The PDK used here is IHP SG13G2 with a modified .lib file: the timing, capacitance and power values were changed, while the .lef, .gds and wire RC files are unchanged. All results below are for the modified .lib, and differ from what the original PDK gives.

<file path="config.mk">
export PLATFORM = ihp-sg13g2
export DESIGN_NAME = bcd_7seg_scan_driver_flat
export DESIGN_NICKNAME = d
export VERILOG_FILES = /design/src/rtl/bcd_7seg_scan_driver_if.sv /design/src/rtl/bcd_7seg_scan_driver.sv /design/src/flat_wrapper.sv
export SDC_FILE = /design/constraint.sdc
export NUM_CORES = 1
export LEC_CHECK = 0
export BUFFER_PORTS_ARGS = -buffer_cell sg13g2_buf_2
export CAP_MARGIN = 20
export CORE_UTILIZATION = 35
export CTS_CLUSTER_DIAMETER = 40
export DETAILED_ROUTE_END_ITERATION = 10
export LIB_FILES = /design/modified/sg13g2_stdcell_typ_1p20V_25C.lib
export PLACE_DENSITY_LB_ADDON = 0.2
export RECOVER_POWER = 100
export SYNTH_ARGS = -nofsm -noshare
export SYNTH_HDL_FRONTEND = slang
export SYNTH_SLANG_ARGS = --single-unit
</file>
<file path="constraint.sdc">
create_clock -name clk -period 1.9 [get_ports clk]
set_input_delay 0.285 -clock clk [delete_from_list [all_inputs] [get_ports clk]]
set_output_delay 0.285 -clock clk [all_outputs]
set_load 0.01 [all_outputs]
</file>
<file path="src/rtl/bcd_7seg_scan_driver_if.sv">
// Bus between a datapath and the multiplexed 7-segment scan driver.
// The master supplies BCD data and display controls; the slave drives the display pins.
interface bcd_7seg_scan_driver_if #(
    parameter int NUM_DIGITS = 4
) ();
    logic [4*NUM_DIGITS-1:0] bcd_in;
    logic                    load;
    logic [NUM_DIGITS-1:0]   dp_in;
    logic                    lz_blank_en;
    logic [NUM_DIGITS-1:0]   blink_mask;
    logic [6:0]              seg;
    logic                    dp_n;
    logic [NUM_DIGITS-1:0]   an;
    logic                    frame_done;

    modport master (
        output bcd_in, load, dp_in, lz_blank_en, blink_mask,
        input  seg, dp_n, an, frame_done
    );

    modport slave (
        input  bcd_in, load, dp_in, lz_blank_en, blink_mask,
        output seg, dp_n, an, frame_done
    );
endinterface

</file>
<file path="src/rtl/bcd_7seg_scan_driver.sv">
// Time-multiplexed N-digit BCD to active-low 7-segment driver for a common-anode display,
// with leading-zero blanking, per-digit blink, decimal points and frame-synchronous update.
module bcd_7seg_scan_driver #(
    parameter int NUM_DIGITS = 4,
    parameter int CLK_DIV    = 50000,
    parameter int BLINK_DIV  = 25
) (
    input logic                   clk,
    input logic                   rst,
    bcd_7seg_scan_driver_if.slave bus
);
    localparam int PW = $clog2(CLK_DIV);
    localparam int IW = (NUM_DIGITS > 1) ? $clog2(NUM_DIGITS) : 1;
    localparam int BW = (BLINK_DIV > 1) ? $clog2(BLINK_DIV) : 1;
    localparam logic [PW-1:0] PRE_LAST   = PW'(CLK_DIV - 1);
    localparam logic [IW-1:0] IDX_LAST   = IW'(NUM_DIGITS - 1);
    localparam logic [BW-1:0] BLINK_LAST = BW'(BLINK_DIV - 1);

    logic [PW-1:0]         prescaler;
    logic [IW-1:0]         idx;
    logic [BW-1:0]         blink_cnt;
    logic                  blink_phase;
    logic [3:0]            shadow [NUM_DIGITS];
    logic [NUM_DIGITS-1:0] shadow_dp;
    logic [3:0]            disp [NUM_DIGITS];
    logic [NUM_DIGITS-1:0] disp_dp;

    logic                  slot_end;
    logic                  frame_end;
    logic                  visible;
    logic                  all_zero;
    logic [NUM_DIGITS-1:0] lz_mask;
    logic [3:0]            cur_digit;

    function automatic logic [6:0] decode(input logic [3:0] v);
        logic [6:0] s;
        case (v)
            4'd0:    s = 7'b0000001;
            4'd1:    s = 7'b1001111;
            4'd2:    s = 7'b0010010;
            4'd3:    s = 7'b0000110;
            4'd4:    s = 7'b1001100;
            4'd5:    s = 7'b0100100;
            4'd6:    s = 7'b0100000;
            4'd7:    s = 7'b0001111;
            4'd8:    s = 7'b0000000;
            4'd9:    s = 7'b0000100;
            default: s = 7'b1111111;
        endcase
        return s;
    endfunction

    assign slot_end  = (prescaler == PRE_LAST);
    assign frame_end = slot_end && (idx == IDX_LAST);
    assign cur_digit = disp[idx];

    // lz_mask[i] is set when digit i and everything above it is zero; digit 0 is never blanked.
    always_comb begin
        all_zero = 1'b1;
        lz_mask  = '0;
        for (int i = NUM_DIGITS - 1; i > 0; i--) begin
            all_zero   = all_zero && (disp[i] == 4'd0);
            lz_mask[i] = all_zero;
        end
    end

    assign visible = !(bus.lz_blank_en && lz_mask[idx]) && !(bus.blink_mask[idx] && blink_phase);

    always_ff @(posedge clk or posedge rst) begin
        if (rst) begin
            prescaler      <= '0;
            idx            <= '0;
            blink_cnt      <= '0;
            blink_phase    <= 1'b0;
            shadow_dp      <= '0;
            disp_dp        <= '0;
            for (int i = 0; i < NUM_DIGITS; i++) begin
                shadow[i] <= 4'd0;
                disp[i]   <= 4'd0;
            end
            bus.seg        <= 7'b1111111;
            bus.dp_n       <= 1'b1;
            bus.an         <= '1;
            bus.frame_done <= 1'b0;
        end else begin
            if (bus.load) begin
                shadow_dp <= bus.dp_in;
                for (int i = 0; i < NUM_DIGITS; i++) begin
                    shadow[i] <= bus.bcd_in[4*i +: 4];
                end
            end

            if (slot_end) begin
                prescaler <= '0;
                idx       <= (idx == IDX_LAST) ? '0 : idx + 1'b1;
            end else begin
                prescaler <= prescaler + 1'b1;
            end

            // Display only follows the shadow at a frame boundary, so a frame never tears.
            if (frame_end) begin
                disp_dp <= shadow_dp;
                for (int i = 0; i < NUM_DIGITS; i++) begin
                    disp[i] <= shadow[i];
                end
                if (blink_cnt == BLINK_LAST) begin
                    blink_cnt   <= '0;
                    blink_phase <= ~blink_phase;
                end else begin
                    blink_cnt <= blink_cnt + 1'b1;
                end
            end

            bus.frame_done <= frame_end;
            bus.an         <= '1;
            if (visible) begin
                bus.an[idx] <= 1'b0;
                bus.seg     <= decode(cur_digit);
                bus.dp_n    <= ~disp_dp[idx];
            end else begin
                bus.seg     <= 7'b1111111;
                bus.dp_n    <= 1'b1;
            end
        end
    end
endmodule

</file>
<file path="src/flat_wrapper.sv">
// flat-port wrapper written by rule: the top's interface ports become plain ports
module bcd_7seg_scan_driver_flat 
#(
    parameter int NUM_DIGITS = 4,
    parameter int CLK_DIV    = 50000,
    parameter int BLINK_DIV  = 25
)
  (clk, rst, bus_bcd_in, bus_load, bus_dp_in, bus_lz_blank_en, bus_blink_mask, bus_seg, bus_dp_n, bus_an, bus_frame_done);
  bcd_7seg_scan_driver_if #(.NUM_DIGITS(NUM_DIGITS)) bus_i ();
  input logic clk;
  input logic rst;
  input wire logic [$bits(bus_i.bcd_in)-1:0] bus_bcd_in;
  input wire logic [$bits(bus_i.load)-1:0] bus_load;
  input wire logic [$bits(bus_i.dp_in)-1:0] bus_dp_in;
  input wire logic [$bits(bus_i.lz_blank_en)-1:0] bus_lz_blank_en;
  input wire logic [$bits(bus_i.blink_mask)-1:0] bus_blink_mask;
  output wire logic [$bits(bus_i.seg)-1:0] bus_seg;
  output wire logic [$bits(bus_i.dp_n)-1:0] bus_dp_n;
  output wire logic [$bits(bus_i.an)-1:0] bus_an;
  output wire logic [$bits(bus_i.frame_done)-1:0] bus_frame_done;
  assign bus_i.bcd_in = bus_bcd_in;
  assign bus_i.load = bus_load;
  assign bus_i.dp_in = bus_dp_in;
  assign bus_i.lz_blank_en = bus_lz_blank_en;
  assign bus_i.blink_mask = bus_blink_mask;
  assign bus_seg = bus_i.seg;
  assign bus_dp_n = bus_i.dp_n;
  assign bus_an = bus_i.an;
  assign bus_frame_done = bus_i.frame_done;
  bcd_7seg_scan_driver #(.NUM_DIGITS(NUM_DIGITS), .CLK_DIV(CLK_DIV), .BLINK_DIV(BLINK_DIV)) u_core (.clk(clk), .rst(rst), .bus(bus_i));
endmodule
</file>
<file path="ihp-sg13g2_excerpts/config.mk">
# Excerpt of ihp-sg13g2/config.mk
# A value set with ?= is a default, which the design's own settings replace.
export DONT_USE_CELLS += \
sg13g2_lgcp_1 \
sg13g2_sighold \
sg13g2_slgcp_1 \
sg13g2_dfrbp_2
export CORE_MARGIN ?= 17.5
export PLACE_DENSITY ?= 0.65
export MIN_ROUTING_LAYER    ?= Metal2
export MAX_ROUTING_LAYER    ?= Metal5
</file>
<file path="ihp-sg13g2_excerpts/tech.lef">
# Excerpt of ihp-sg13g2/lef/sg13g2_tech.lef
LAYER Metal1
  TYPE ROUTING ;
  DIRECTION HORIZONTAL ;
  PITCH 0.42 ;
  WIDTH 0.16 ;
END Metal1
LAYER Metal2
  TYPE ROUTING ;
  DIRECTION VERTICAL ;
  PITCH 0.48 ;
  WIDTH 0.20 ;
END Metal2
LAYER Metal3
  TYPE ROUTING ;
  DIRECTION HORIZONTAL ;
  PITCH 0.42 ;
  WIDTH 0.20 ;
END Metal3
LAYER Metal4
  TYPE ROUTING ;
  DIRECTION VERTICAL ;
  PITCH 0.48 ;
  WIDTH 0.20 ;
END Metal4
LAYER Metal5
  TYPE ROUTING ;
  DIRECTION HORIZONTAL ;
  PITCH 0.42 ;
  WIDTH 0.20 ;
END Metal5
# Excerpt of ihp-sg13g2/lef/sg13g2_stdcell.lef
SITE CoreSite
  CLASS CORE ;
  SIZE 0.48 BY 3.78 ;
END CoreSite
</file>
<file path="ihp-sg13g2_excerpts/setRC.tcl">
# Excerpt of ihp-sg13g2/setRC.tcl
# kohm/um and pF/um, for estimates until the routed wires are extracted.
set_layer_rc -layer Metal2 -resistance 2.53519E-03 -capacitance 1.69121E-04
set_layer_rc -layer Metal3 -resistance 1.54329E-03 -capacitance 1.82832E-04
set_layer_rc -layer Metal4 -resistance 6.31424E-04 -capacitance 1.66454E-04
set_layer_rc -layer Metal5 -resistance 6.84051E-04 -capacitance 8.57431E-05
set_wire_rc -signal -resistance 2.07259E-03 -capacitance 1.73072E-04
set_wire_rc -clock -resistance 2.48603E-03 -capacitance 1.44812E-04
</file>
<file path="ihp-sg13g2_excerpts/modified/cells.lib">
/* Modified .lib (not the original IHP SG13G2 values) */
/* Excerpt of the modified library that the flow read. It holds, for a selection of cell families,
   the type with the most instances after synthesis of run 1. Some cells of the worst setup path
   after synthesis of run 1 are included. Delay tables are given for some arcs of that path, cut to
   the rows and columns near its slews and loads. Of an arc's conditions, only those that set its
   delay on the path are kept. The other tables are samples, cut to their first index points.
   Everything else is left out. */
/* /design/modified/sg13g2_stdcell_typ_1p20V_25C.lib (modified) */
library (sg13g2_stdcell_typ_1p20V_25C) {
  delay_model : table_lookup;
  capacitive_load_unit (1,pf);
  leakage_power_unit : "1pW";
  time_unit : "1ns";
  voltage_unit : "1V";
  nom_voltage : 1.2;
  power_lut_template (POWER_7x7ds1) {
    variable_1 : input_transition_time;
    variable_2 : total_output_net_capacitance;
  }
  lu_table_template (TIMING_DELAY_7x7ds1) {
    variable_1 : input_net_transition;
    variable_2 : total_output_net_capacitance;
  }
  power_lut_template (passive_POWER_7x1ds1) {
    variable_1 : input_transition_time;
  }
  cell (sg13g2_a21oi_1) {
    area : 9.072;
    cell_leakage_power : 139.662;
    pin (Y) {
      direction : "output";
      function : "!((A1*A2)+B1)";
      max_capacitance : 0.3;
      timing () {
        related_pin : "A1";
        timing_sense : negative_unate;
        timing_type : combinational;
        cell_rise (TIMING_DELAY_7x7ds1) {
          index_1 ("0.0186, 0.0966, 0.174");
          index_2 ("0.001, 0.0234, 0.039");
          values ( \
            "0.0661434, 0.251971, 0.378918", \
            "0.102433, 0.297738, 0.425283", \
            "0.122299, 0.336217, 0.465385" \
          );
        }
      }
    }
    pin (A1) {
      direction : "input";
      capacitance : 0.00289336;
    }
    pin (A2) {
      direction : "input";
      capacitance : 0.00292751;
    }
    pin (B1) {
      direction : "input";
      capacitance : 0.00276316;
    }
  }
  cell (sg13g2_and2_1) {
    area : 9.072;
    cell_leakage_power : 187.15;
    pin (X) {
      direction : "output";
      function : "(A*B)";
      max_capacitance : 0.3;
      timing () {
        related_pin : "A";
        timing_sense : positive_unate;
        timing_type : combinational;
        cell_rise (TIMING_DELAY_7x7ds1) {
          index_1 ("0.0186, 0.0966");
          index_2 ("0.001, 0.0234, 0.039");
          values ( \
            "0.08022, 0.163449, 0.21633", \
            "0.11917, 0.203576, 0.256365" \
          );
        }
      }
    }
    pin (A) {
      direction : "input";
      capacitance : 0.00259341;
    }
    pin (B) {
      direction : "input";
      capacitance : 0.00258684;
    }
  }
  cell (sg13g2_buf_1) {
    area : 7.2576;
    cell_leakage_power : 113.627;
    pin (X) {
      direction : "output";
      function : "A";
      max_capacitance : 0.3;
    }
    pin (A) {
      direction : "input";
      capacitance : 0.00196915;
    }
  }
  cell (sg13g2_buf_2) {
    area : 9.072;
    pin (X) {
      direction : "output";
      function : "A";
      max_capacitance : 0.6;
      timing () {
        related_pin : "A";
        timing_sense : positive_unate;
        timing_type : combinational;
        cell_rise (TIMING_DELAY_7x7ds1) {
          index_1 ("0.0966, 0.174, 0.3294, 0.6408");
          index_2 ("0.001, 0.0468");
          values ( \
            "0.0916382, 0.161429", \
            "0.115378, 0.18662", \
            "0.149736, 0.225123", \
            "0.196918, 0.281994" \
          );
        }
      }
    }
    pin (A) {
      direction : "input";
      capacitance : 0.00227876;
    }
  }
  cell (sg13g2_buf_8) {
    area : 23.5872;
    pin (X) {
      direction : "output";
      function : "A";
      max_capacitance : 2.4;
      timing () {
        related_pin : "A";
        timing_sense : positive_unate;
        timing_type : combinational;
        cell_rise (TIMING_DELAY_7x7ds1) {
          index_1 ("0.0186, 0.0966, 0.174");
          index_2 ("0.001, 0.1872, 0.312");
          values ( \
            "0.054753, 0.126137, 0.169126", \
            "0.0918049, 0.164341, 0.207185", \
            "0.11591, 0.190371, 0.233122" \
          );
        }
      }
    }
    pin (A) {
      direction : "input";
      capacitance : 0.00745223;
    }
  }
  cell (sg13g2_dfrbpq_1) {
    area : 48.9888;
    cell_leakage_power : 571.778;
    pin (Q) {
      direction : "output";
      function : "IQ";
      max_capacitance : 0.3;
      timing () {
        related_pin : "CLK";
        timing_sense : non_unate;
        timing_type : rising_edge;
        cell_rise (TIMING_DELAY_7x7ds1) {
          index_1 ("0.0186, 0.0966, 0.174");
          index_2 ("0.001, 0.0234");
          values ( \
            "0.175069, 0.248143", \
            "0.217149, 0.290866", \
            "0.245898, 0.31948" \
          );
        }
      }
    }
    pin (CLK) {
      direction : "input";
      capacitance : 0.00285277;
      internal_power () {
        rise_power (passive_POWER_7x1ds1) {
          index_1 ("0.0186, 0.0966, 0.174");
          values ( \
            "0.00618621, 0.00596988, 0.00598466" \
          );
        }
      }
    }
    pin (D) {
      direction : "input";
      capacitance : 0.00146221;
    }
    pin (RESET_B) {
      direction : "input";
      capacitance : 0.00523926;
    }
    ff (IQ,IQN) {
      clear : "RESET_B'";
      clocked_on : "CLK";
      next_state : "D";
    }
  }
  cell (sg13g2_inv_1) {
    area : 5.4432;
    cell_leakage_power : 118.446;
    pin (Y) {
      direction : "output";
      function : "!(A)";
      max_capacitance : 0.3;
      timing () {
        related_pin : "A";
        timing_sense : negative_unate;
        timing_type : combinational;
        cell_rise (TIMING_DELAY_7x7ds1) {
          index_1 ("0.0186, 0.0966, 0.174");
          index_2 ("0.001, 0.0234, 0.039");
          values ( \
            "0.0160405, 0.0662196, 0.0999469", \
            "0.0310701, 0.0993556, 0.134427", \
            "0.0385783, 0.125603, 0.164765" \
          );
        }
      }
    }
    pin (A) {
      direction : "input";
      capacitance : 0.00275275;
    }
  }
  cell (sg13g2_mux2_1) {
    area : 18.144;
    cell_leakage_power : 312.851;
    pin (X) {
      direction : "output";
      function : "(!S*A0)+(S*A1)";
      max_capacitance : 0.3;
      timing () {
        related_pin : "S";
        timing_sense : negative_unate;
        timing_type : combinational;
        when : "(A0 * !A1)";
        cell_fall (TIMING_DELAY_7x7ds1) {
          index_1 ("0.0186, 0.0966, 0.174");
          index_2 ("0.001, 0.0234");
          values ( \
            "0.16217, 0.23948", \
            "0.201231, 0.278456", \
            "0.226121, 0.303209" \
          );
        }
      }
      internal_power () {
        related_pin : "S";
        rise_power (POWER_7x7ds1) {
          index_1 ("0.0186, 0.0966, 0.174");
          index_2 ("0.001, 0.0234, 0.039");
          values ( \
            "0.00662604, 0.00690388, 0.00692396", \
            "0.00655936, 0.00682311, 0.00686574", \
            "0.00653659, 0.00674865, 0.00679362" \
          );
        }
      }
    }
    pin (A0) {
      direction : "input";
      capacitance : 0.00275274;
    }
    pin (A1) {
      direction : "input";
      capacitance : 0.00285576;
    }
    pin (S) {
      direction : "input";
      capacitance : 0.00499981;
    }
  }
  cell (sg13g2_nand2_1) {
    area : 7.2576;
    cell_leakage_power : 95.0574;
    pin (Y) {
      direction : "output";
      function : "!(A*B)";
      max_capacitance : 0.3;
    }
    pin (A) {
      direction : "input";
      capacitance : 0.0026262;
    }
    pin (B) {
      direction : "input";
      capacitance : 0.00271009;
    }
  }
  cell (sg13g2_nand4_1) {
    area : 10.8864;
    pin (Y) {
      direction : "output";
      function : "!(A*B*C*D)";
      max_capacitance : 0.3;
      timing () {
        related_pin : "D";
        timing_sense : negative_unate;
        timing_type : combinational;
        cell_fall (TIMING_DELAY_7x7ds1) {
          index_1 ("0.0186, 0.0966, 0.174");
          index_2 ("0.001, 0.0234");
          values ( \
            "0.103695, 0.326113", \
            "0.135993, 0.362481", \
            "0.158125, 0.391795" \
          );
        }
      }
    }
    pin (A) {
      direction : "input";
      capacitance : 0.00261264;
    }
    pin (B) {
      direction : "input";
      capacitance : 0.00273941;
    }
    pin (C) {
      direction : "input";
      capacitance : 0.00275645;
    }
    pin (D) {
      direction : "input";
      capacitance : 0.0027294;
    }
  }
  cell (sg13g2_nor2_1) {
    area : 7.2576;
    cell_leakage_power : 93.7036;
    pin (Y) {
      direction : "output";
      function : "!(A+B)";
      max_capacitance : 0.3;
    }
    pin (A) {
      direction : "input";
      capacitance : 0.00285824;
    }
    pin (B) {
      direction : "input";
      capacitance : 0.00274392;
    }
  }
  cell (sg13g2_nor4_1) {
    area : 10.8864;
    pin (Y) {
      direction : "output";
      function : "!(A+B+C+D)";
      max_capacitance : 0.3;
      timing () {
        related_pin : "C";
        timing_sense : negative_unate;
        timing_type : combinational;
        cell_rise (TIMING_DELAY_7x7ds1) {
          index_1 ("0.174, 0.3294");
          index_2 ("0.001, 0.0234");
          values ( \
            "0.185653, 0.555923", \
            "0.218772, 0.622086" \
          );
        }
      }
    }
    pin (A) {
      direction : "input";
      capacitance : 0.00280754;
    }
    pin (B) {
      direction : "input";
      capacitance : 0.00282282;
    }
    pin (C) {
      direction : "input";
      capacitance : 0.00279399;
    }
    pin (D) {
      direction : "input";
      capacitance : 0.00266263;
    }
  }
  cell (sg13g2_o21ai_1) {
    area : 9.072;
    cell_leakage_power : 215.288;
    pin (Y) {
      direction : "output";
      function : "!((A1+A2)*B1)";
      max_capacitance : 0.3;
      timing () {
        related_pin : "A1";
        timing_sense : negative_unate;
        timing_type : combinational;
        cell_rise (TIMING_DELAY_7x7ds1) {
          index_1 ("0.0186, 0.0966");
          index_2 ("0.001, 0.0234");
          values ( \
            "0.0568153, 0.190083", \
            "0.0810461, 0.217627" \
          );
        }
      }
    }
    pin (A1) {
      direction : "input";
      capacitance : 0.00296696;
    }
    pin (A2) {
      direction : "input";
      capacitance : 0.00293973;
    }
    pin (B1) {
      direction : "input";
      capacitance : 0.00282447;
    }
  }
  cell (sg13g2_or4_1) {
    area : 14.5152;
    cell_leakage_power : 129.073;
    pin (X) {
      direction : "output";
      function : "(A+B+C+D)";
      max_capacitance : 0.3;
      timing () {
        related_pin : "A";
        timing_sense : positive_unate;
        timing_type : combinational;
        cell_rise (TIMING_DELAY_7x7ds1) {
          index_1 ("0.0186, 0.0966");
          index_2 ("0.001, 0.0234");
          values ( \
            "0.0722785, 0.146794", \
            "0.118374, 0.192726" \
          );
        }
      }
    }
    pin (A) {
      direction : "input";
      capacitance : 0.00266549;
    }
    pin (B) {
      direction : "input";
      capacitance : 0.00257206;
    }
    pin (C) {
      direction : "input";
      capacitance : 0.00253832;
    }
    pin (D) {
      direction : "input";
      capacitance : 0.00245376;
    }
  }
  cell (sg13g2_xnor2_1) {
    area : 14.5152;
    cell_leakage_power : 222.034;
    pin (Y) {
      direction : "output";
      function : "!(A^B)";
      max_capacitance : 0.3;
      timing () {
        related_pin : "A";
        timing_sense : non_unate;
        timing_type : combinational;
        cell_rise (TIMING_DELAY_7x7ds1) {
          index_1 ("0.0186, 0.0966");
          index_2 ("0.001, 0.0234");
          values ( \
            "0.0522203, 0.178958", \
            "0.0786603, 0.20984" \
          );
        }
      }
      internal_power () {
        related_pin : "B";
        rise_power (POWER_7x7ds1) {
          index_1 ("0.0186, 0.0966, 0.174");
          index_2 ("0.001, 0.0234");
          values ( \
            "0.00867058, 0.00863454", \
            "0.00830304, 0.00847488", \
            "0.00830912, 0.00849008" \
          );
        }
      }
    }
    pin (A) {
      direction : "input";
      capacitance : 0.00562179;
    }
    pin (B) {
      direction : "input";
      capacitance : 0.00508831;
    }
  }
}
</file>
The following results are with the modified .lib, not the original.
The excerpt's cells in the synthesized netlist of run 1
cells by type
  library cell                   count  area (µm²)
  dfrbpq_1                       77     3772.1
  mux2_1                         40     725.8
  inv_1                          22     119.8
  nor2_1                         16     116.1
  xnor2_1                        15     217.7
  nand2_1                        15     108.9
  and2_1                         7      63.5
  nand4_1                        6      65.3
  o21ai_1                        6      54.4
  buf_1                          6      43.5
  nor4_1                         5      54.4
  a21oi_1                        5      45.4
  buf_2                          3      27.2
  or4_1                          2      29.0
  buf_8                          1      23.6
  types not in the excerpt (15)  45     687.6
  all cells                      271    6154.4

Slew, load and delay along the worst setup path after synthesis of run 1
Ideal clock, no wire load.

start of the path
  kind = register to register
  clock arrival at the launching flip-flop = 0.0000 ns

arc by arc
  library cell  arc       edge in and out  input transition (ns)  fanout  load (pF)  cell delay (ns)
  dfrbpq_1      CLK to Q  rise to rise     0.0000                 4       0.0131     0.2046
  nor2b_1       B_N to Y  rise to rise     0.0714                 1       0.0028     0.1412
  nand4_1       D to Y    rise to fall     0.0646                 4       0.0160     0.2731
  nor4_1        C to Y    fall to rise     0.2605                 1       0.0023     0.2269
  buf_2         A to X    rise to rise     0.1742                 10      0.0464     0.1860
  buf_8         A to X    rise to rise     0.1028                 10      0.0484     0.1122
  mux2_1        S to X    rise to fall     0.0398                 1       0.0015     0.1744

end of the path
  arrival = 1.3185 ns
  required time = 1.7615 ns
  setup slack = 0.4430 ns

The following results are with the modified .lib, not the original.
==> results of run 1 <==
==> layer usage <==
layer / up-vias / global-route usage (%)
Metal1: 1165 / -
Metal2: 910 / 10.76
Metal3: 14 / 8.155
Metal4: 0 / 0
Metal5: - / 0
==> through the flow <==
step,instances,hold slack (ns),area (um^2),utilization [%]
5_1_grt,352,0.1509,7013,41.34
4_1_cts,352,0.1657,7058,41.60
3_5_place_dp,332,0.3004,6650,39.20
3_3_place_gp,332,0.2996,6650,39.20
2_1_floorplan,271,0.2833,6154,-
6_report,352,0.1834,7013,41.34
==> registers in the layout, indices dropped and copies added (netlist names) <==
| name | flops |
|---|---|
| u_core.disp | 16 |
| u_core.prescaler | 16 |
| u_core.shadow | 16 |
| u_core.bus.seg | 7 |
| u_core.blink_cnt | 5 |
| u_core.bus.an | 4 |
| u_core.disp_dp | 4 |
| u_core.shadow_dp | 4 |
| u_core.idx | 2 |
| u_core.blink_phase | 1 |
| u_core.bus.dp_n | 1 |
| u_core.bus.frame_done | 1 |
==> final cells by class <==
type / instances / area share, %
flip-flops and latches: 77 / 53.79
multi-input cells: 162 / 30.66
repair buffers: 71 / 8.021
clock buffers: 17 / 5.589
inverters: 22 / 1.708
clock inverters: 3 / 0.2329
==> layout by cell type (no fill, tap or decap) <==
master    instances
a21o_1            4
a21oi_1           5
a221oi_1          2
a22oi_1           2
and2_1            7
and3_1            1
buf_1            45
buf_2            26
buf_4             1
buf_8            16
dfrbpq_1         77
inv_1            25
mux2_1           40
mux4_1            6
nand2_1          15
nand2b_1          1
nand3_1           7
nand3b_1          1
nand4_1           6
nor2_1           16
nor2b_1           3
nor3_1            8
nor4_1            6
nor4_2            1
o21ai_1           6
or2_1             1
or3_1             1
or4_1             2
xnor2_1          15
xor2_1            6
==> worst max-delay path, cell delays in order, from the launching register on <==
cell and delay (ns):
dfrbpq_1 0.29, buf_1 0.27, mux4_1 0.44, and2_1 0.14, a21oi_1 0.11, a21o_1 0.18, nor2b_1 0.12
==> worst max path at each step <==
stage | cells after the start | endpoint | from | slack, ns
global route | 8 | u_core.blink_cnt[2]$_DFFE_PP0P_ | u_core.prescaler[6]$_DFF_PP0_ | 0.02
floorplan | 1 | u_core.blink_cnt[0]$_DFFE_PP0P_ | rst | 0.27
finish | 6 | u_core.bus.seg[6]$_DFF_PP1_ | u_core.idx[0]$_DFFE_PP0P_ | 0.20
detailed placement | 7 | u_core.disp[12]$_DFFE_PP0P_ | u_core.prescaler[6]$_DFF_PP0_ | 0.26
global placement | 7 | u_core.disp[12]$_DFFE_PP0P_ | u_core.prescaler[6]$_DFF_PP0_ | 0.27
CTS | 7 | u_core.disp[8]$_DFFE_PP0P_ | u_core.prescaler[6]$_DFF_PP0_ | 0.24
==> cells by family (layout without fill, tap and decap cells) <==
kind of cell | Yosys count | after routing | share of synthesized area (%)
AO/OA/AOI/OAI | 19 | 19 | 3.271
XOR/XNOR | 21 | 21 | 4.953
buffers and inverters | 32 | 113 | 3.479
flip-flops | 77 | 77 | 61.29
multiplexers | 46 | 46 | 15.51
AND/OR/NAND/NOR | 76 | 76 | 11.50
==> power by group <==
group | total [mW] | internal, mW | switching (mW)
Sequential | 1.25 | 1.23 | 0.0140
Combinational | 0.0693 | 0.0335 | 0.0357
Clock | 0.906 | 0.510 | 0.395
Total | 2.22 | 1.77 | 0.445
==> results.ini, run 1 <==
[status]
status = complete, but fails checks
violations = max-fanout violations

[place]
io_buffer_count = 40
gp_congestion = 0.4908
pre_cts_ws_ns = 0.2583
dp_hpwl_um = 6908

[route]
metal2Wirelength_um = 4531
vias = 2089
drtPass1Iterations = 4
wl_metal3_um = 4372
post_drt_via_cell_ratio = 5.935
wl_per_cell_um = 25.36
drc = 0
drt_wl_total_um = 8928
routed.top_layer = Metal4
ant_nets = 0
drt_iter0_drc = 103
route.metal4.wl_um = 24

[global_route]
antenna_found_initial = 0
grt_max_degree = 17
gr-total-overflow = 0
grt_first_pass_wirelength_um = 14570
grt_use_total_pct = 4.666
first_global_vias = 2382

[pwr]
p_per_area_nw_per_um2 = 316.6
fin_total_pwr_mw = 2.220
vdd_drop_max_v = 0.002297
leakagePower_nw = 1004

[critical_path]
crit_path_start_kind = flop
cp.arrival_ns = 1.86
reg2reg_slack_ns = 0.20
cp.required_ns = 2.06
crit_fanout = 8
crit_path_end_kind = flop
r2r_cells = 6
crit_type = reg2reg
rr_endpoint = u_core.bus.seg[6]$_DFF_PP1_
timing.rr.start = u_core.idx[0]$_DFFE_PP0P_

[clock_network]
cts_tree = done
hold_buffers = 0
cts.sink_count = 77
clock_path_buffers = 2
ctsRootBufferMaster = buf_4
postCtsSetupBuffers = 0
clkLatencyLatePin_ns = 0.31
cts_max_level = 4
clkTransAtPathRegs_ns = 0.03
cts_resized = 0
cts-buffers-inserted = 17

[cells_and_area]
multi_input_area_um2 = 2150
drive_above_1_share_pct = 12.50
seqCellArea_um2 = 3772
nets = 379
diodes = 0
area_growth_pct = 13.94
fill_cells = 1036

[floorplan]
start_util_pct = 36.28
core_um2 = 16960
die_y_um = 167.6
die_w_um = 167.6
io_pins = 41
die_area_um2 = 28090
taps = 0
rows = 34

[logic_synthesis]
synth.top_cell.area_share_pct = 61.29
ys_top_cells_by_count = dfrbpq_1 (77), mux2_1 (40), inv_1 (22)
synth_area_leaders = dfrbpq_1 (61%), mux2_1 (12%), mux4_1 (3.7%)
syn-instance-count = 271
yosysMostFrequentCell = dfrbpq_1
ys_seq_elements = 77
syn_area_um2 = 6154
synth_area_per_cell_um2 = 22.71
ys_seq_area_share_pct = 61.29
syn-num-nets = 299
netlist-cell-type-count = 30
synthFlopType = dfrbpq_1
ys_warn_count = 1
synth_top_area_cell = dfrbpq_1

[timing]
tns_ns = 0
drv_fanout = 1
final_hold_viol_count = 0
worst_pin_slew_ns = 0.3602
skew_ns = 0.003247
final_max_slew_viol_count = 0
setup_viol = 0
post-route-min-period_ns = 1.703
finalCritPeriodShare_pct = 89.65
fmax_ghz = 0.5871
rsz0062_at_grt = false
max_slew_margin_pct = 85.64
layout_setup_ws_ns = 0.1967

[min_path]
hold_path_class = in2reg
min_to = u_core.shadow[10]$_DFFE_PP0P_
whs_path_depth = 2
hp-start = bus_bcd_in[6]

[run]
drv_cap = 0

No activity file was read; power rests on OpenSTA's default activity.
==> inputs of run 2 (changes only) <==
--- a/config.mk
+++ b/config.mk
@@ -7,7 +7,7 @@
 export LEC_CHECK = 0
 export BUFFER_PORTS_ARGS = -buffer_cell sg13g2_buf_2
 export CAP_MARGIN = 20
-export CORE_UTILIZATION = 35
+export CORE_UTILIZATION = 45
 export CTS_CLUSTER_DIAMETER = 40
 export DETAILED_ROUTE_END_ITERATION = 10
 export LIB_FILES = /design/modified/sg13g2_stdcell_typ_1p20V_25C.lib
The following results are with the modified .lib, not the original.
==> run 2 against run 1 <==
The run still ends with max-fanout violations unresolved. Design area rose by 0.39%. Combinational power barely moved. Count of clock-buffer cells in the layout did not move. Cell count rose by 0.57%. Sequential power barely moved. Largest cell class unchanged.
==> results.ini, run 2 (synthesis gave the netlist of run 1 again) <==
[critical_path]
cp_slowest_cell = mux4_1
crit_buf_inv = 1
max_stage_delay_ns = 0.35
cp.arrival_ns = 1.74
crit_type = reg2reg
reg2reg_slack_ns = 0.28
crit_path_end_kind = flop
timing.rr.start = u_core.idx[0]$_DFFE_PP0P_
rr_endpoint = u_core.bus.seg[2]$_DFF_PP1_
path_delay_family = multiplexers
crit_path_start_kind = flop
crit_fanout = 8
r2r_cells = 4
cp_cell_sequence = buf_1 -> mux4_1 -> a21o_1 -> nor4_1
cp.required_ns = 2.02

[timing]
drv_fanout = 1
worst_pin_slew_ns = 0.3378
setup_viol = 0
skew_ns = 0.008091
max_slew_margin_pct = 86.53
rsz0062_at_grt = false
final_hold_viol_count = 0
layout_setup_ws_ns = 0.2759
final_max_slew_viol_count = 0
holdWs_ns = 0.1898
finalCritPeriodShare_pct = 85.48
fmax_ghz = 0.6157
post-route-min-period_ns = 1.624
tns_ns = 0

[floorplan]
core_um2 = 13230
die_area_um2 = 23090
taps = 0
die_y_um = 151.9
start_util_pct = 46.53
rows = 30
die_w_um = 151.9
io_pins = 41

[status]
violations = max-fanout violations
status = complete, but fails checks

[global_route]
antenna_found_initial = 0
gr-total-overflow = 0
first_global_vias = 2401
grt_use_total_pct = 5.652
grt_first_pass_wirelength_um = 14600
grt_max_degree = 17

[pwr]
fin_total_pwr_mw = 2.221
leakagePower_nw = 634.8
vdd_drop_max_v = 0.002893
p_per_area_nw_per_um2 = 315.5

[place]
pre_cts_ws_ns = 0.2738
io_buffer_count = 40
dp_cells = 334
dp_hpwl_um = 6728
place_area_um2 = 6668
gp_congestion = 0.4950

[cells_and_area]
instances_no_fill = 354
drive_above_1_share_pct = 12.99
mostFrequentLayoutCell = dfrbpq_1
diodes = 0
fill_cells = 727
final_cell_mix = dfrbpq_1 (77), buf_1 (46), mux2_1 (40)
final_area_um2 = 7040
final_util_pct = 53.22
area_growth_pct = 14.39
nets = 381
top_regs = u_core.disp (16), u_core.prescaler (16), u_core.shadow (16)

[route]
drt_iter0_drc = 102
wl_per_cell_um = 25.00
drtPass1Iterations = 4
post_drt_via_cell_ratio = 6.051
metal2Wirelength_um = 4407
vias = 2142
ant_nets = 0
route.metal4.wl_um = 70
wl_metal3_um = 4371
drc = 0
drt_wl_total_um = 8849

[clock_network]
cts_max_level = 4
clock_path_buffers = 2
cts.sink_count = 77
postCtsSetupBuffers = 0
cts-buffers-inserted = 17
hold_buffers = 0
cts_tree = done
ctsRootBufferMaster = buf_4
clkTransAtPathRegs_ns = 0.03
cts_resized = 0
clkLatencyLatePin_ns = 0.31

[min_path]
min_to = u_core.shadow[11]$_DFFE_PP0P_
hp-start = bus_bcd_in[7]
whs_path_depth = 2
hold_path_class = in2reg

[run]
drv_cap = 0

==> run 2: changes by cell type in the layout (fill, tap and decap cells not counted) <==
cell,previous run,this run
buf_1,45,46
nor4_2,1,2
buf_2,26,27
nor4_1,6,5
==> run 2: layer usage <==
layer	vias up	global-route usage, %	part of all wire (%)
Metal1	1171	-	-
Metal2	960	12.78	50
Metal3	11	10.10	49
Metal4	0	0	0.79
Metal5	-	0	0
==> run 2: area by class of cell <==
| type | instances | area, um^2 | area share [%] |
|---|---|---|---|
| sequential | 77 | 3772 | 53.58 |
| multi-input combinational | 162 | 2161 | 30.70 |
| timing repair buffer | 73 | 578.8 | 8.222 |
| clock buffer | 17 | 391.9 | 5.567 |
| inverter | 22 | 119.8 | 1.701 |
| clock inverter | 3 | 16.33 | 0.2320 |
==> run 2: worst max path at each step <==
stage                                        startpoint                         endpoint  slack (ns)  cells past startpoint
after CTS                 u_core.prescaler[6]$_DFF_PP0_       u_core.disp[6]$_DFFE_PP0P_        0.26                      6
after global placement        u_core.idx[0]$_DFFE_PP0P_      u_core.bus.seg[2]$_DFF_PP1_        0.27                      4
final                         u_core.idx[0]$_DFFE_PP0P_      u_core.bus.seg[2]$_DFF_PP1_        0.28                      4
after floorplan                                     rst  u_core.blink_cnt[0]$_DFFE_PP0P_        0.27                      1
after global routing      u_core.prescaler[6]$_DFF_PP0_      u_core.disp[12]$_DFFE_PP0P_        0.02                      6
after detailed placement  u_core.prescaler[6]$_DFF_PP0_       u_core.disp[6]$_DFFE_PP0P_        0.27                      6
==> run 2: power by group <==
part	switching [mW]	internal, mW
Sequential	0.0140	1.23
Clock	0.396	0.509
Combinational	0.0356	0.0337
==> inputs of run 3 (changes only) <==
--- a/config.mk
+++ b/config.mk
@@ -5,11 +5,11 @@
 export SDC_FILE = /design/constraint.sdc
 export NUM_CORES = 1
 export LEC_CHECK = 0
-export BUFFER_PORTS_ARGS = -buffer_cell sg13g2_buf_2
 export CAP_MARGIN = 20
 export CORE_UTILIZATION = 45
 export CTS_CLUSTER_DIAMETER = 40
 export DETAILED_ROUTE_END_ITERATION = 10
+export DONT_BUFFER_PORTS = 1
 export LIB_FILES = /design/modified/sg13g2_stdcell_typ_1p20V_25C.lib
 export PLACE_DENSITY_LB_ADDON = 0.2
 export RECOVER_POWER = 100
The following results are with the modified .lib, not the original.
==> run 3 against run 2 <==
The run still ends with max-fanout violations unresolved. Critical path type unchanged. Core utilization fell by 3.0 points. Largest cell class unchanged. First-iteration DRC count rose by 25%. Register-to-register slack got worse by 0.04 ns. Count of clock-buffer cells in the layout did not move. Sequential power barely moved. Via count fell by 10%. Global-route usage fell by 0.39 points. Critical path depth rose by 2.
==> results.ini, run 3 (synthesis gave the netlist of run 1 again) <==
[route]
route.metal4.wl_um = 36
wl_metal3_um = 4281
drt_wl_total_um = 8289
drt_iter0_drc = 127
drtPass1Iterations = 4
ant_nets = 0
wl_per_cell_um = 26.91
vias = 1918
metal2Wirelength_um = 3971
post_drt_via_cell_ratio = 6.227
drc = 0
routed.top_layer = Metal4

[cells_and_area]
area_growth_pct = 7.989
final_cell_mix = dfrbpq_1 (77), mux2_1 (40), buf_1 (27)
final_area_um2 = 6646
diodes = 0
nets = 335
top_regs = u_core.disp (16), u_core.prescaler (16), u_core.shadow (16)
drive_above_1_share_pct = 5.844
fill_cells = 744
mostFrequentLayoutCell = dfrbpq_1

[timing]
rsz0062_at_grt = false
skew_ns = 0.006016
final_hold_viol_count = 0
tns_ns = 0
drv_fanout = 1
max_slew_margin_pct = 85.65
final_max_slew_viol_count = 0
setup_viol = 0
holdWs_ns = 0.1217
finalCritPeriodShare_pct = 87.77
fmax_ghz = 0.5996
post-route-min-period_ns = 1.668
worst_pin_slew_ns = 0.3598

[critical_path]
r2r_cells = 6
rr_endpoint = u_core.bus.seg[6]$_DFF_PP1_
timing.rr.start = u_core.idx[0]$_DFFE_PP0P_
crit_fanout = 8
cp.arrival_ns = 1.83
cp.required_ns = 2.06
crit_type = reg2reg
crit_path_start_kind = flop
reg2reg_slack_ns = 0.23
crit_path_end_kind = flop

[clock_network]
cts_resized = 0
hold_buffers = 0
cts_tree = done
clkTransAtPathRegs_ns = 0.03
cts_max_level = 4
cts-buffers-inserted = 17
cts.sink_count = 77
ctsRootBufferMaster = buf_4
clock_path_buffers = 2
clkLatencyLatePin_ns = 0.31
postCtsSetupBuffers = 0

[global_route]
grt_max_degree = 21
antenna_found_initial = 0
grt_first_pass_wirelength_um = 13390
gr-total-overflow = 0
first_global_vias = 2080
grt_use_total_pct = 5.260

[place]
io_buffer_count = 0
dp_hpwl_um = 6263
place_area_um2 = 6261
gp_congestion = 0.4966

[floorplan]
die_area_um2 = 23090
die_w_um = 151.9
core_um2 = 13230
io_pins = 41
die_y_um = 151.9
start_util_pct = 46.53
rows = 30
taps = 0

[pwr]
vdd_drop_max_v = 0.005088
p_per_area_nw_per_um2 = 331.0
leakagePower_nw = 670.2
fin_total_pwr_mw = 2.200

[min_path]
whs_path_depth = 1
hold_path_class = in2reg
min_to = u_core.shadow[13]$_DFFE_PP0P_
hp-start = bus_bcd_in[1]

[run]
drv_cap = 0

[status]
violations = max-fanout violations
status = complete, but fails checks

run 3: cell types whose count changed in the layout (fill, tap and decap cells not counted), sizes merged:
cell / previous run / this run
buf: 90 / 44
run 3: worst max-delay path by stage:
stage | start | to | slack, ns | depth (start not counted)
finish | u_core.idx[0]$_DFFE_PP0P_ | u_core.bus.seg[6]$_DFF_PP1_ | 0.23 | 6
global route | u_core.prescaler[10]$_DFF_PP0_ | u_core.blink_phase$_DFFE_PP0P_ | 0.04 | 8
CTS | u_core.prescaler[10]$_DFF_PP0_ | u_core.disp[14]$_DFFE_PP0P_ | 0.27 | 7
detailed placement | u_core.prescaler[10]$_DFF_PP0_ | u_core.disp[8]$_DFFE_PP0P_ | 0.29 | 7
global placement | u_core.prescaler[10]$_DFF_PP0_ | u_core.disp[8]$_DFFE_PP0P_ | 0.23 | 7
floorplan | rst | u_core.blink_cnt[0]$_DFFE_PP0P_ | 0.27 | 1
run 3: area by class of cell:
class / count / area, um^2 / area share, %
Clock buffer: 17 / 391.9 / 5.897
Inverter: 22 / 119.8 / 1.802
Multi-Input combinational cell: 162 / 2150 / 32.35
Clock inverter: 3 / 16.33 / 0.2457
Sequential cell: 77 / 3772 / 56.76
Timing Repair Buffer: 27 / 196.0 / 2.948
run 3: where the power goes:
group / total [mW] / internal, mW / switching [mW]
clock network: 0.909 / 0.510 / 0.398
registers: 1.24 / 1.23 / 0.0135
logic: 0.0467 / 0.0220 / 0.0246
total: 2.20 / 1.76 / 0.436
run 3: per-stage QoR:
step | util (%) | std cells | worst slack (ns)
after floorplan | - | 271 | 0.2749
after global placement | 47.34 | 288 | 0.2262
after detailed placement | 47.34 | 288 | 0.2851
after CTS | 50.43 | 308 | 0.2720
after global routing | 50.25 | 308 | 0.04320
final | 50.25 | 308 | 0.2323
run 3: worst max-delay path, stage by stage, from the launching register on:
cell      delay (ns)
dfrbpq_1        0.30
buf_1           0.24
mux4_1          0.43
and2_1          0.15
a21oi_1         0.10
a21o_1          0.17
nor2b_1         0.12
run 3: layer usage:
layer,vias to the layer above,track usage (%)
Metal1,1076,-
Metal2,832,11.27
Metal3,10,9.872
Metal4,0,0
Metal5,-,0
